`src/rtl/mas_pkg.sv`:
```
`default_nettype none
// ============================================================================
// Module   : mas_pkg
// Brief    : Shared types and helpers for the memory address sequencer.
// Revision : 1.0
// ============================================================================
package mas_pkg;

    typedef enum logic [0:0] {
        MAS_IDLE  = 1'b0,
        MAS_BURST = 1'b1
    } mas_state_t;

    // Width of the byte-offset field that must be zero for an aligned address.
    function automatic int mas_off_w(input int unsigned beat_bytes);
        return $clog2(beat_bytes);
    endfunction

    function automatic int unsigned mas_sat_len(input int unsigned len,
                                                input int unsigned max_beats);
        return (len > max_beats) ? max_beats : len;
    endfunction

endpackage
`default_nettype wire

```
`src/rtl/mas_beat_counter.sv`:
```
`default_nettype none
// ============================================================================
// Module   : mas_beat_counter
// Brief    : Loadable down-counter of remaining burst beats with last flag.
// Revision : 1.0
// ============================================================================
module mas_beat_counter #(
    parameter int LEN_W = 4
) (
    input  logic             clk,
    input  logic             rst,
    input  logic             load,
    input  logic [LEN_W-1:0] load_val,
    input  logic             dec,
    output logic             last
);

    logic [LEN_W-1:0] r_count;

    always_ff @(posedge clk or posedge rst) begin
        if (rst) begin
            r_count <= '0;
        end else if (load) begin
            r_count <= load_val;
        end else if (dec && (r_count != '0)) begin
            r_count <= r_count - 1'b1;
        end
    end

    assign last = (r_count == LEN_W'(1));

endmodule
`default_nettype wire

```
`src/rtl/mem_address_sequencer.sv`:
```
`default_nettype none
// ============================================================================
// Module   : mem_address_sequencer
// Brief    : Address register with write-through bypass and strided bursts.
// Revision : 1.0
// ============================================================================
module mem_address_sequencer
    import mas_pkg::*;
#(
    parameter int ADDR_W     = 32,
    parameter int BEAT_BYTES = 4,
    parameter int MAX_BEATS  = 8,
    parameter int LEN_W      = $clog2(MAX_BEATS) + 1,
    parameter bit BYPASS     = 1'b1
) (
    input  logic              mas_clk,
    input  logic              mas_rst,
    input  logic [ADDR_W-1:0] mas_in,
    input  logic              mas_wr_en,
    input  logic [LEN_W-1:0]  mas_len,
    input  logic              mas_start,
    input  logic              mas_beat_ack,
    input  logic              mas_abort,
    output logic [ADDR_W-1:0] mas_out,
    output logic              mas_valid,
    output logic              mas_busy,
    output logic              mas_done,
    output logic              mas_err,
    output logic              mas_misaligned
);

    localparam int OFF_W = mas_off_w(BEAT_BYTES);

    mas_state_t        r_state;
    logic [ADDR_W-1:0] r_addr;
    logic              r_done;
    logic              r_err;

    logic              w_idle;
    logic              w_bypass;
    logic [ADDR_W-1:0] w_eff;
    logic              w_mis;
    logic [LEN_W-1:0]  w_len_sat;
    logic              w_start_ok;
    logic              w_start_bad;
    logic              w_beat;
    logic              w_last;

    assign w_idle   = (r_state == MAS_IDLE);
    assign w_bypass = BYPASS && w_idle && mas_wr_en;
    assign w_eff    = w_bypass ? mas_in : r_addr;

    generate
        if (OFF_W > 0) begin : g_align
            assign w_mis = |w_eff[OFF_W-1:0];
        end else begin : g_no_align
            assign w_mis = 1'b0;
        end
    endgenerate

    assign w_len_sat   = LEN_W'(mas_sat_len(int'(mas_len), MAX_BEATS));
    assign w_start_bad = w_idle && mas_start && (w_mis || (mas_len == '0));
    assign w_start_ok  = w_idle && mas_start && !w_mis && (mas_len != '0);
    // An abort in the same cycle as an ack swallows that beat.
    assign w_beat      = !w_idle && mas_beat_ack && !mas_abort;

    mas_beat_counter #(
        .LEN_W (LEN_W)
    ) u_beat_counter (
        .clk      (mas_clk),
        .rst      (mas_rst),
        .load     (w_start_ok),
        .load_val (w_len_sat),
        .dec      (w_beat),
        .last     (w_last)
    );

    always_ff @(posedge mas_clk or posedge mas_rst) begin
        if (mas_rst) begin
            r_state <= MAS_IDLE;
            r_addr  <= '0;
            r_done  <= 1'b0;
            r_err   <= 1'b0;
        end else begin
            r_done <= 1'b0;
            r_err  <= 1'b0;
            case (r_state)
                MAS_IDLE: begin
                    if (mas_wr_en) r_addr <= mas_in;
                    if (w_start_bad) r_err <= 1'b1;
                    else if (w_start_ok) r_state <= MAS_BURST;
                end
                MAS_BURST: begin
                    if (mas_abort) begin
                        r_state <= MAS_IDLE;
                    end else if (mas_beat_ack) begin
                        r_addr <= r_addr + ADDR_W'(BEAT_BYTES);
                        if (w_last) begin
                            r_state <= MAS_IDLE;
                            r_done  <= 1'b1;
                        end
                    end
                end
                default: r_state <= MAS_IDLE;
            endcase
        end
    end

    assign mas_out        = w_eff;
    assign mas_valid      = (r_state == MAS_BURST);
    assign mas_busy       = (r_state == MAS_BURST);
    assign mas_done       = r_done;
    assign mas_err        = r_err;
    assign mas_misaligned = w_mis;

endmodule
`default_nettype wire

```
`config.mk`:
```
export PLATFORM = ihp-sg13g2
export DESIGN_NAME = mem_address_sequencer
export DESIGN_NICKNAME = d
export VERILOG_FILES = /design/src/rtl/mas_pkg.sv /design/src/rtl/mas_beat_counter.sv /design/src/rtl/mem_address_sequencer.sv
export SDC_FILE = /design/constraint.sdc
export NUM_CORES = 1
export LEC_CHECK = 0
export BUFFER_PORTS_ARGS = -buffer_cell sg13g2_buf_2
export CORE_MARGIN = 17
export CORE_UTILIZATION = 55
export CTS_CLUSTER_DIAMETER = 40
export CTS_CLUSTER_SIZE = 5
export DETAILED_ROUTE_END_ITERATION = 6
export MAX_ROUTING_LAYER = Metal4
export PLACE_DENSITY = 0.83
export SLEW_MARGIN = 20
export SYNTH_ARGS = -nofsm -noshare
export SYNTH_HDL_FRONTEND = slang
export SYNTH_SLANG_ARGS = --single-unit
```
`constraint.sdc`:
```
create_clock -name mas_clk -period 1.4 [get_ports mas_clk]
set_input_delay 0.07 -clock mas_clk [delete_from_list [all_inputs] [get_ports mas_clk]]
set_output_delay 0.07 -clock mas_clk [all_outputs]
set_load 0.02 [all_outputs]
```
======== Word-level counts from Yosys, hierarchy flattened ========
Index checks and enable logic that the tools add are counted.
word-level totals
  bits in registers ....................... 39
  input port bits ......................... 42
  output and inout bits ................... 37
cells by class
  reductions and logical operators ........ 17
  add/subtract/negate cells ............... 2
  magnitude comparators ................... 1
  bitwise gates (word level) .............. 1
  multiplexer cells ....................... 20
  eq/ne operators ......................... 4
operators by type and width
  cell                                                 number
  2-to-1 mux 32 bit                                    4
  case mux 32 bit (2 select lines)                     1
  adder 32 x 3 -> 32 bit, second input constant        1
  2-to-1 mux 4 bit                                     3
  2-to-1 mux 1 bit                                     11
  logical AND 1 bit                                    8
  nonzero test 4 bit                                   2
  inequality test 2 bit, second input constant         3
  equality test 4 x 1 -> 1 bit, second input constant  1
  > comparator 4 bit, second input constant            1
  logical NOT 4 bit                                    1
  subtractor 4 x 1 -> 4 bit, second input constant     1
  AND reduction 3 bit                                  1
  logical NOT 1 bit                                    2
  case mux 1 bit (2 select lines)                      1
  nonzero test 2 bit                                   1
  OR reduction 2 bit                                   1
  logical OR 1 bit                                     1
  inverter 1 bit                                       1

======== Longest topological paths before layout ========
Gate-level depths: netlist of the first run.
  word-level depth ........................ 10
  mapped depth ............................ 7
  depth with buffers taken out ............ 5

======== Cells and area by module ========
A second synthesis of the first run with hierarchy kept.
second synthesis, totals
  cells, all modules ...................... 337
  area total of the unflattened synthesis .. 4836.6 sq um
by module, submodules not included
  module                 area an instance (sq um)  sequential area each (sq um)  cells an instance  times used
  mem_address_sequencer  4421.1                    1714.6                        309                1
  mas_beat_counter       415.5                     196.0                         28                 1

======== Worst setup path before layout of the first run ========
No wires, ideal clock.
  path kind ............................... reg2reg
  from .................................... reg r_addr[5]
  to ...................................... reg r_addr[21]
  required time ........................... 1.276 ns
  arrival time ............................ 1.107 ns
  buffers on the path ..................... 1
  path slack .............................. 0.169 ns
  stages on the path, launching flop included .. 7
  clock period less this slack ............ 1.231 ns
  cells stage by stage .................... dfrbpq_1 > nand3_1 > nor4_2 > buf_8 > nand4_1 > o21ai_1 > a21oi_1
between the ends
  cells in the longest elaborated chain, start to end .. 4
RTL lines
  what                              RTL line                     RTL
  start, declared                   mem_address_sequencer.sv:35  logic [ADDR_W-1:0] r_addr;
  start signal, assigned            mem_address_sequencer.sv:89  if (mas_wr_en) r_addr <= mas_in;
  start signal, assigned            mem_address_sequencer.sv:97  r_addr <= r_addr + ADDR_W'(BEAT_BYTES);
  adder 32 x 3 -> 32 bit            mem_address_sequencer.sv:97
  2-to-1 mux 32 bit                 mem_address_sequencer.sv:96  end else if (mas_beat_ack) begin
  2-to-1 mux 32 bit                 mem_address_sequencer.sv:94  if (mas_abort) begin
  case mux 32 bit (2 select lines)  mem_address_sequencer.sv:87  case (r_state)
No other way between the ends. The select of a mux whose other input is x is not followed.
A chain may end at the register's enable or synchronous reset.

======== Worst setup path after layout of the first run ========
Ends and elaborated chain as after synthesis.

==> flow_metrics.env, run 1 <==
export IMPL_status="finished clean"
export IMPL_pin_count=79
export IMPL_antenna_found_initial=0
export IMPL_synth_cells=358
export IMPL_layout_drive_gt1_share=0.215
export IMPL_drt_wl_total_mm=11.7
export IMPL_ys_warn_count=1
export IMPL_cp_start_kind="flip-flop"
export IMPL_switching_share=0.326
export IMPL_nWellTaps=0
export IMPL_drv_fanout=0
export IMPL_dieArea_um2=16800
export IMPL_clk_latency_ns=0.23
export IMPL_min_period_over_period=0.928
export IMPL_hpwl_mm=9.40
export IMPL_cts_tree="built"
export IMPL_leakagePower_nw=186
export IMPL_clkPwrFrac=0.116
export IMPL_track_usage=0.136
export IMPL_setup_viol=0
export IMPL_synth_xor_area_frac=0.00289
export IMPL_relSlewSlack=0.884
export IMPL_overflow=0
export IMPL_layout_min_cycle_time_ns=1.30
export IMPL_max_slew_worst_pin_slew_ns=0.291
export IMPL_port_buffers=78
export IMPL_grt_pass1_wl_mm=18.3
export IMPL_numCtsBuffers=9
export IMPL_place_area_um2=5940
export IMPL_detail_route_antenna_nets=0
export IMPL_ys_seq_elements=39
export IMPL_drtIter0Drc=203
export IMPL_final_setup_tns_ns=0
export IMPL_crit_arrival_ns=1.40
export IMPL_whs_ns=0.0230
export IMPL_drt_first_pass_iters=4
export IMPL_seq_power_share=0.529
export IMPL_yosys_area_share_simple=0.286
export IMPL_muxShareOfSynthArea=0.0723
export IMPL_hp_class="primary input to flip-flop"
export IMPL_htree_levels=3
export IMPL_avgViaCountPerCell=6.35
export IMPL_ir_drop_mv=6.10
export IMPL_synth_avg_cell_area_um2=14.0
export IMPL_yosysUniqueCellTypes=30
export IMPL_gp_congestion=0.654
export IMPL_required_ns=1.50
export IMPL_synth_compound_area_frac=0.194
export IMPL_start_util=0.582
export IMPL_yosysSeqAreaShare=0.381
export IMPL_critical_path_startpoint="r_addr[5]"
export IMPL_synth_top_area_frac=0.381
export IMPL_r2r_start="r_addr[5]"
export IMPL_timing_hold_violations_final=0
export IMPL_grt_max_degree=9
export IMPL_synth_comb_area_leader="simple AND/OR/NAND/NOR gates"
export IMPL_num_rows=24
export IMPL_drv_slew=0
export IMPL_antenna_cells=0
export IMPL_root_buffer="buf_4"
export IMPL_cts_sinks=39
export IMPL_syn_area_um2=5020
export IMPL_die_w_um=130
export IMPL_cp_max_fo=8
export IMPL_fmax_mhz=770
export IMPL_fin_worst_skew_ns=0.00597
export IMPL_nets=526
export IMPL_combPwrFrac=0.355
export IMPL_internal_power_w=0.00286
export IMPL_syn_num_nets=400
export IMPL_synth_area_leaders="dfrbpq_1 38%, o21ai_1 9.0%, mux2_1 7.2%"
export IMPL_p_sw_w=0.00138
export IMPL_cts_max_path_buffers=2
export IMPL_cap_violations=0
export IMPL_die_y_um=130
export IMPL_vias=3069
export IMPL_core_um2=8620
export IMPL_clkTransAtPathRegs_ns=0.04
export IMPL_yosysTopAreaCell="dfrbpq_1"
export IMPL_area_growth_pct=22.7
export IMPL_power_density_nw_per_um2=688
export IMPL_drcViolationCount=0
export IMPL_wl_per_cell_um=24.2
export IMPL_criticalPathCategory="flip-flop to flip-flop"
export IMPL_min_from="mas_len[2]"
export IMPL_crit_path_end_kind="flip-flop"
export IMPL_stdcell_area_um2=6160
export IMPL_grt_pass1_vias=2992
export IMPL_fill_cells=431
==> layer usage <==
metal / vias to the layer above / wire, um / GRT usage
Metal4: 0 / 530 / 0
Metal1: 1562 / - / -
Metal3: 105 / 5100 / 0.145
Metal2: 1402 / 6040 / 0.259
Metal5: - / 0 / -
==> synthesized netlist by cell type <==
| cell type | n |
|---|---|
| o21ai_1 | 50 |
| dfrbpq_1 | 39 |
| nand2_1 | 35 |
| nor2_1 | 25 |
| inv_1 | 22 |
| mux2_1 | 20 |
| nand3_1 | 20 |
| buf_1 | 19 |
| a21oi_1 | 18 |
| nand4_1 | 16 |
| a21o_1 | 14 |
| nor3_1 | 13 |
| a22oi_1 | 10 |
| nand2b_1 | 8 |
| and2_1 | 6 |
| and3_1 | 6 |
| a221oi_1 | 5 |
| nand3b_1 | 5 |
| nor2b_1 | 5 |
| buf_2 | 4 |
| nor3_2 | 3 |
| nor4_1 | 3 |
| or2_1 | 3 |
| and4_1 | 2 |
| or4_1 | 2 |
| buf_8 | 1 |
| nor4_2 | 1 |
| or3_1 | 1 |
| or3_2 | 1 |
| xnor2_1 | 1 |
==> area by class of cell <==
class	count	area, um^2	share of cell area
clock buffers	9	131	0.0212
clock inverters	1	5.44	0.000884
inverters	22	120	0.0194
multi-input cells	273	2790	0.453
flip-flops and latches	39	1910	0.310
repair buffers	139	1200	0.195
==> cell usage in the layout (no fill, tap or decap), types with 2 or more instances in the layout <==
master	synthesis	layout
a21oi_1	18	18
o21ai_1	50	50
and3_1	6	6
and2_1	6	6
nand2_1	35	35
inv_1	22	23
nor2_1	25	25
nand2b_1	8	8
mux2_1	20	20
a21o_1	14	14
a221oi_1	5	5
nor2b_1	5	5
nor3_1	13	13
nand3_1	20	20
dfrbpq_1	39	39
buf_2	4	87
nor4_1	3	3
nand3b_1	5	5
buf_4	0	11
a22oi_1	10	10
dlygate4sd3_1	0	2
buf_1	19	48
or2_1	3	3
nor3_2	3	3
or4_1	2	2
nand4_1	16	16
==> power by group through the flow <==
stage	clock, W	combinational (W)	sequential, W
global placement	0	0.00145	0.00223
detailed placement	0	0.00148	0.00226
floorplan	0	0.000969	0.00219
global route	0.000555	0.00165	0.00228
CTS	0.000507	0.00149	0.00224
finish	0.000490	0.00151	0.00224
==> stage by stage <==
step	util	worst slack, ns	power [W]	cells
4_1_cts	0.707	0.0471	0.00424	478
3_3_place_gp	0.689	0.141	0.00368	467
6_report	0.714	0.101	0.00424	483
3_5_place_dp	0.689	0.0720	0.00374	467
2_1_floorplan	-	0.169	0.00316	358
5_1_grt	0.714	-0.000128	0.00449	483
==> worst paths after layout <==
kind,endpoint,cells past startpoint,slack (ns)
worst max-delay path,r_addr[21],6,0.10
worst max register to register,r_addr[21],6,0.10
min in group asynchronous,r_addr[29],2,0.21
max in group asynchronous,r_addr[23],4,0.84
worst min register to register,r_addr[13],2,0.30
worst min-delay path,u_beat_counter.r_count[2],3,0.02
==> registers in the layout, indices dropped and copies added, names as in the netlist <==
signal / count
mas_done: 1
r_addr: 32
u_beat_counter.r_count: 4
mas_busy: 1
mas_err: 1
==> worst max-delay path, cell delays in order, from the launching register on <==
cell and delay [ns]:
dfrbpq_1 0.23, nand3_1 0.16, nor4_2 0.24, buf_2 0.17
nand4_1 0.19, o21ai_1 0.14, a21oi_1 0.05
==> cells by family (layout without fill, tap and decap cells) <==
| kind of cell | count (synthesis) | in the layout |
|---|---|---|
| AO/OA/AOI/OAI | 97 | 97 |
| XOR/XNOR | 1 | 1 |
| flip-flops | 39 | 39 |
| multiplexers | 20 | 20 |
| buffers and inverters | 46 | 171 |
| AND/OR/NAND/NOR | 155 | 155 |
==> repair_timing <==
action,in CTS,in global routing
hold buffers,1,1
setup buffers,0,4
endpoints found under the setup margin,0,18
hold endpoints to repair,1,1
resized for setup,0,7
No activity file was read; power rests on OpenSTA's default activity.
==> run 2: changes to the inputs <==
Settings changed: ABC_AREA set to 1, CORE_UTILIZATION 55 to 56, PLACE_DENSITY 0.83 to 0.86.
Clock period 1.4 ns to 1.65 ns, I/O delays scaled along.
==> run 2 against run 1 <==
Net effect:
- the flow now finishes with violations (setup timing)
- clock skew increased by 0.0046 ns
- utilization increased by 3.6 points
- cell area down 3.4%
- global-route usage shrank 0.19 points
- final cell count is 4.1% higher
- area after synthesis fell by 5.7%
- synthesized cell count grew 3.1%
- hold slack improved by 0.0044 ns
- critical endpoint is now r_addr[29]
==> flow_metrics.env, run 2 <==
export IMPL_status="finished, violations left"
export IMPL_violations="setup timing"
export IMPL_seq_power_share=0.496
export IMPL_min_from="mas_start"
export IMPL_syn_num_nets=411
export IMPL_hp_class="primary input to flip-flop"
export IMPL_crit_path_end_kind="flip-flop"
export IMPL_dieArea_um2=15900
export IMPL_fmax_mhz=481
export IMPL_relSlewSlack=0.906
export IMPL_layout_min_cycle_time_ns=2.08
export IMPL_synth_most_common_cell="o21ai_1"
export IMPL_synth_area_leaders="dfrbpq_1 40%, o21ai_1 14%, a21oi_1 8.1%"
export IMPL_clk_latency_ns=0.23
export IMPL_drv_slew=0
export IMPL_top_usage_layer="Metal2"
export IMPL_metal2_usage=0.246
export IMPL_area_growth_pct=25.8
export IMPL_start_util=0.597
export IMPL_cp_max_fo=5
export IMPL_grtUsagemetal4=0.00898
export IMPL_drv_fanout=0
export IMPL_antenna_found_initial=0
export IMPL_largestRegisters="r_addr: 32 flops, u_beat_counter.r_count: 4 flops"
export IMPL_port_buffers=78
export IMPL_cts_sinks=39
export IMPL_switching_share=0.346
export IMPL_rsz0062_at_grt="true"
export IMPL_ir_drop_mv=10.3
export IMPL_combPwrFrac=0.387
export IMPL_wl_metal4_um=714
export IMPL_die_w_um=126
export IMPL_synth_flop_cell="dfrbpq_1"
export IMPL_gp_congestion=0.661
export IMPL_gr_usage_metal3=0.143
export IMPL_required_ns=1.75
export IMPL_crit_path_cell_trace="nand3_1, nor3_2, nand4_1, nor3_2, nand4_1, nor3_2, nand4_1, nor3_2, nand4_1, nor3_2, buf_1, xnor2_1, o21ai_1, o21ai_1"
export IMPL_drt_wl_total_mm=10.9
export IMPL_yosysUniqueCellTypes=23
export IMPL_yosysTopAreaCell="dfrbpq_1"
export IMPL_cts_max_path_buffers=2
export IMPL_synth_common_cells="71 x o21ai_1, 65 x inv_1, 51 x nand2_1"
export IMPL_die_y_um=126
export IMPL_fin_total_pwr_w=0.00408
export IMPL_grt_pass1_wl_mm=17.3
export IMPL_nWellTaps=0
export IMPL_vias=2919
export IMPL_synth_cells=369
export IMPL_cts_tree="built"
export IMPL_ctsHoldBuffers=0
export IMPL_max_stage_delay_ns=0.20
export IMPL_root_buffer="buf_4"
export IMPL_cpMostUsedCell="nor3_2"
export IMPL_min_period_over_period=1.26
export IMPL_syn_area_um2=4730
export IMPL_htree_levels=3
export IMPL_power_density_nw_per_um2=685
export IMPL_synth_avg_cell_area_um2=12.8
export IMPL_drt_metal2_wl_mm=5.52
export IMPL_layout_drive_gt1_share=0.213
export IMPL_detail_route_antenna_nets=0
export IMPL_drt_first_pass_iters=4
export IMPL_grt_pass1_vias=2827
export IMPL_pin_count=79
export IMPL_criticalPathCategory="flip-flop to flip-flop"
export IMPL_grt_max_degree=9
export IMPL_crit_family="simple AND/OR/NAND/NOR gates"
export IMPL_mostFrequentLayoutCell="buf_2"
export IMPL_fin_worst_skew_ns=0.0106
export IMPL_antenna_cells=0
export IMPL_clkTransAtPathRegs_ns=0.05
export IMPL_largest_register_ffs=32
export IMPL_leakagePower_nw=162
export IMPL_avgViaCountPerCell=5.80
export IMPL_stdcell_area_um2=5950
export IMPL_r2r_start="r_addr[4]"
export IMPL_ys_warn_count=1
export IMPL_yosysSeqAreaShare=0.404
export IMPL_synth_top_area_frac=0.404
export IMPL_wl_per_cell_um=21.7
export IMPL_wl_metal3_mm=4.67
export IMPL_nets=540
export IMPL_ys_seq_elements=39
export IMPL_hpwl_mm=8.59
export IMPL_final_cell_mix="83 x buf_2, 71 x o21ai_1, 66 x inv_1"
export IMPL_critical_path_startpoint="r_addr[4]"
export IMPL_num_rows=23
export IMPL_clkPwrFrac=0.117
export IMPL_track_usage=0.134
export IMPL_setup_viol=13
export IMPL_place_area_um2=5650
export IMPL_drcViolationCount=0
export IMPL_overflow=0
export IMPL_numCtsBuffers=9
export IMPL_setup_ws_ns=-0.430
export IMPL_cp_start_kind="flip-flop"
export IMPL_timing_hold_violations_final=0
export IMPL_regMostFlops="r_addr"
export IMPL_max_slew_worst_pin_slew_ns=0.237
export IMPL_critPathBufInv=1
export IMPL_drtIter0Drc=184
export IMPL_internal_power_w=0.00266
export IMPL_crit_arrival_ns=2.18
export IMPL_cap_violations=0
export IMPL_core_um2=7930
export IMPL_cpMaxStageDelayCell="nor3_2"
export IMPL_p_sw_w=0.00141
[run 2: cell count changes after synthesis, sizes merged, moves of 10 or more]
| cell | change |
|---|---|
| a21o | -12 |
| a21oi | +24 |
| inv | +44 |
| mux2 | -14 |
| nand2 | +17 |
| nand3 | -15 |
| nand4 | -10 |
| o21ai | +21 |
| xnor2 | +12 |
[run 2: repair_timing]
item	CTS	global route
endpoints found under the setup margin	16	23
resized for setup	4	11
setup buffers	11	7
pin swaps	1	4
[run 2: logic make-up after synthesis]
group,count (synthesis),synth area share
mux,6,0.0230
buf+inv,86,0.112
simple gates,99,0.174
xor+xnor,13,0.0399
flops,39,0.404
compound gates,126,0.247
[run 2: per-layer routing]
metal	vias up	part of all wire
Metal4	0	0.065
Metal5	-	0
Metal2	1308	0.51
Metal3	107	0.43
Metal1	1504	-
[run 2: per-stage QoR]
stage                      util  hold slack [ns]  setup slack (ns)  TNS [ns]  instances
final                     0.751           0.0274            -0.430     -3.56        503
after global routing      0.751          0.00892            -0.658     -6.32        503
after CTS                 0.746           0.0127            -0.370     -3.53        505
after detailed placement  0.712            0.264            -0.404     -2.97        478
after global placement    0.712            0.254            -0.278     -1.76        478
after floorplan               -            0.181            -0.774     -6.16        369
[run 2: layout make-up]
class                      instances  area (um^2)
timing repair buffer             138         1180
fill                             365         1980
clock inverter                     1         5.44
sequential                        39         1910
multi-input combinational        244         2310
inverter                          66          361
clock buffer                      15          174
[run 2: power by group through the flow]
stage | logic [W] | registers, W | clock network, W
final | 0.00158 | 0.00202 | 0.000476
after global routing | 0.00175 | 0.00205 | 0.000525
after CTS | 0.00155 | 0.00202 | 0.000487
after detailed placement | 0.00153 | 0.00203 | 0
after global placement | 0.00146 | 0.00202 | 0
after floorplan | 0.00101 | 0.00198 | 0
[run 2: path summary, 6_finish.rpt]
path,endpoint,slack (ns),depth (start not counted)
max,r_addr[29],-0.43,14
min in group asynchronous,r_addr[15],0.22,2
max in group asynchronous,r_addr[27],0.96,4
max reg2reg,r_addr[29],-0.43,14
min reg2reg,u_beat_counter.r_count[1],0.33,2
min,mas_err,0.03,2
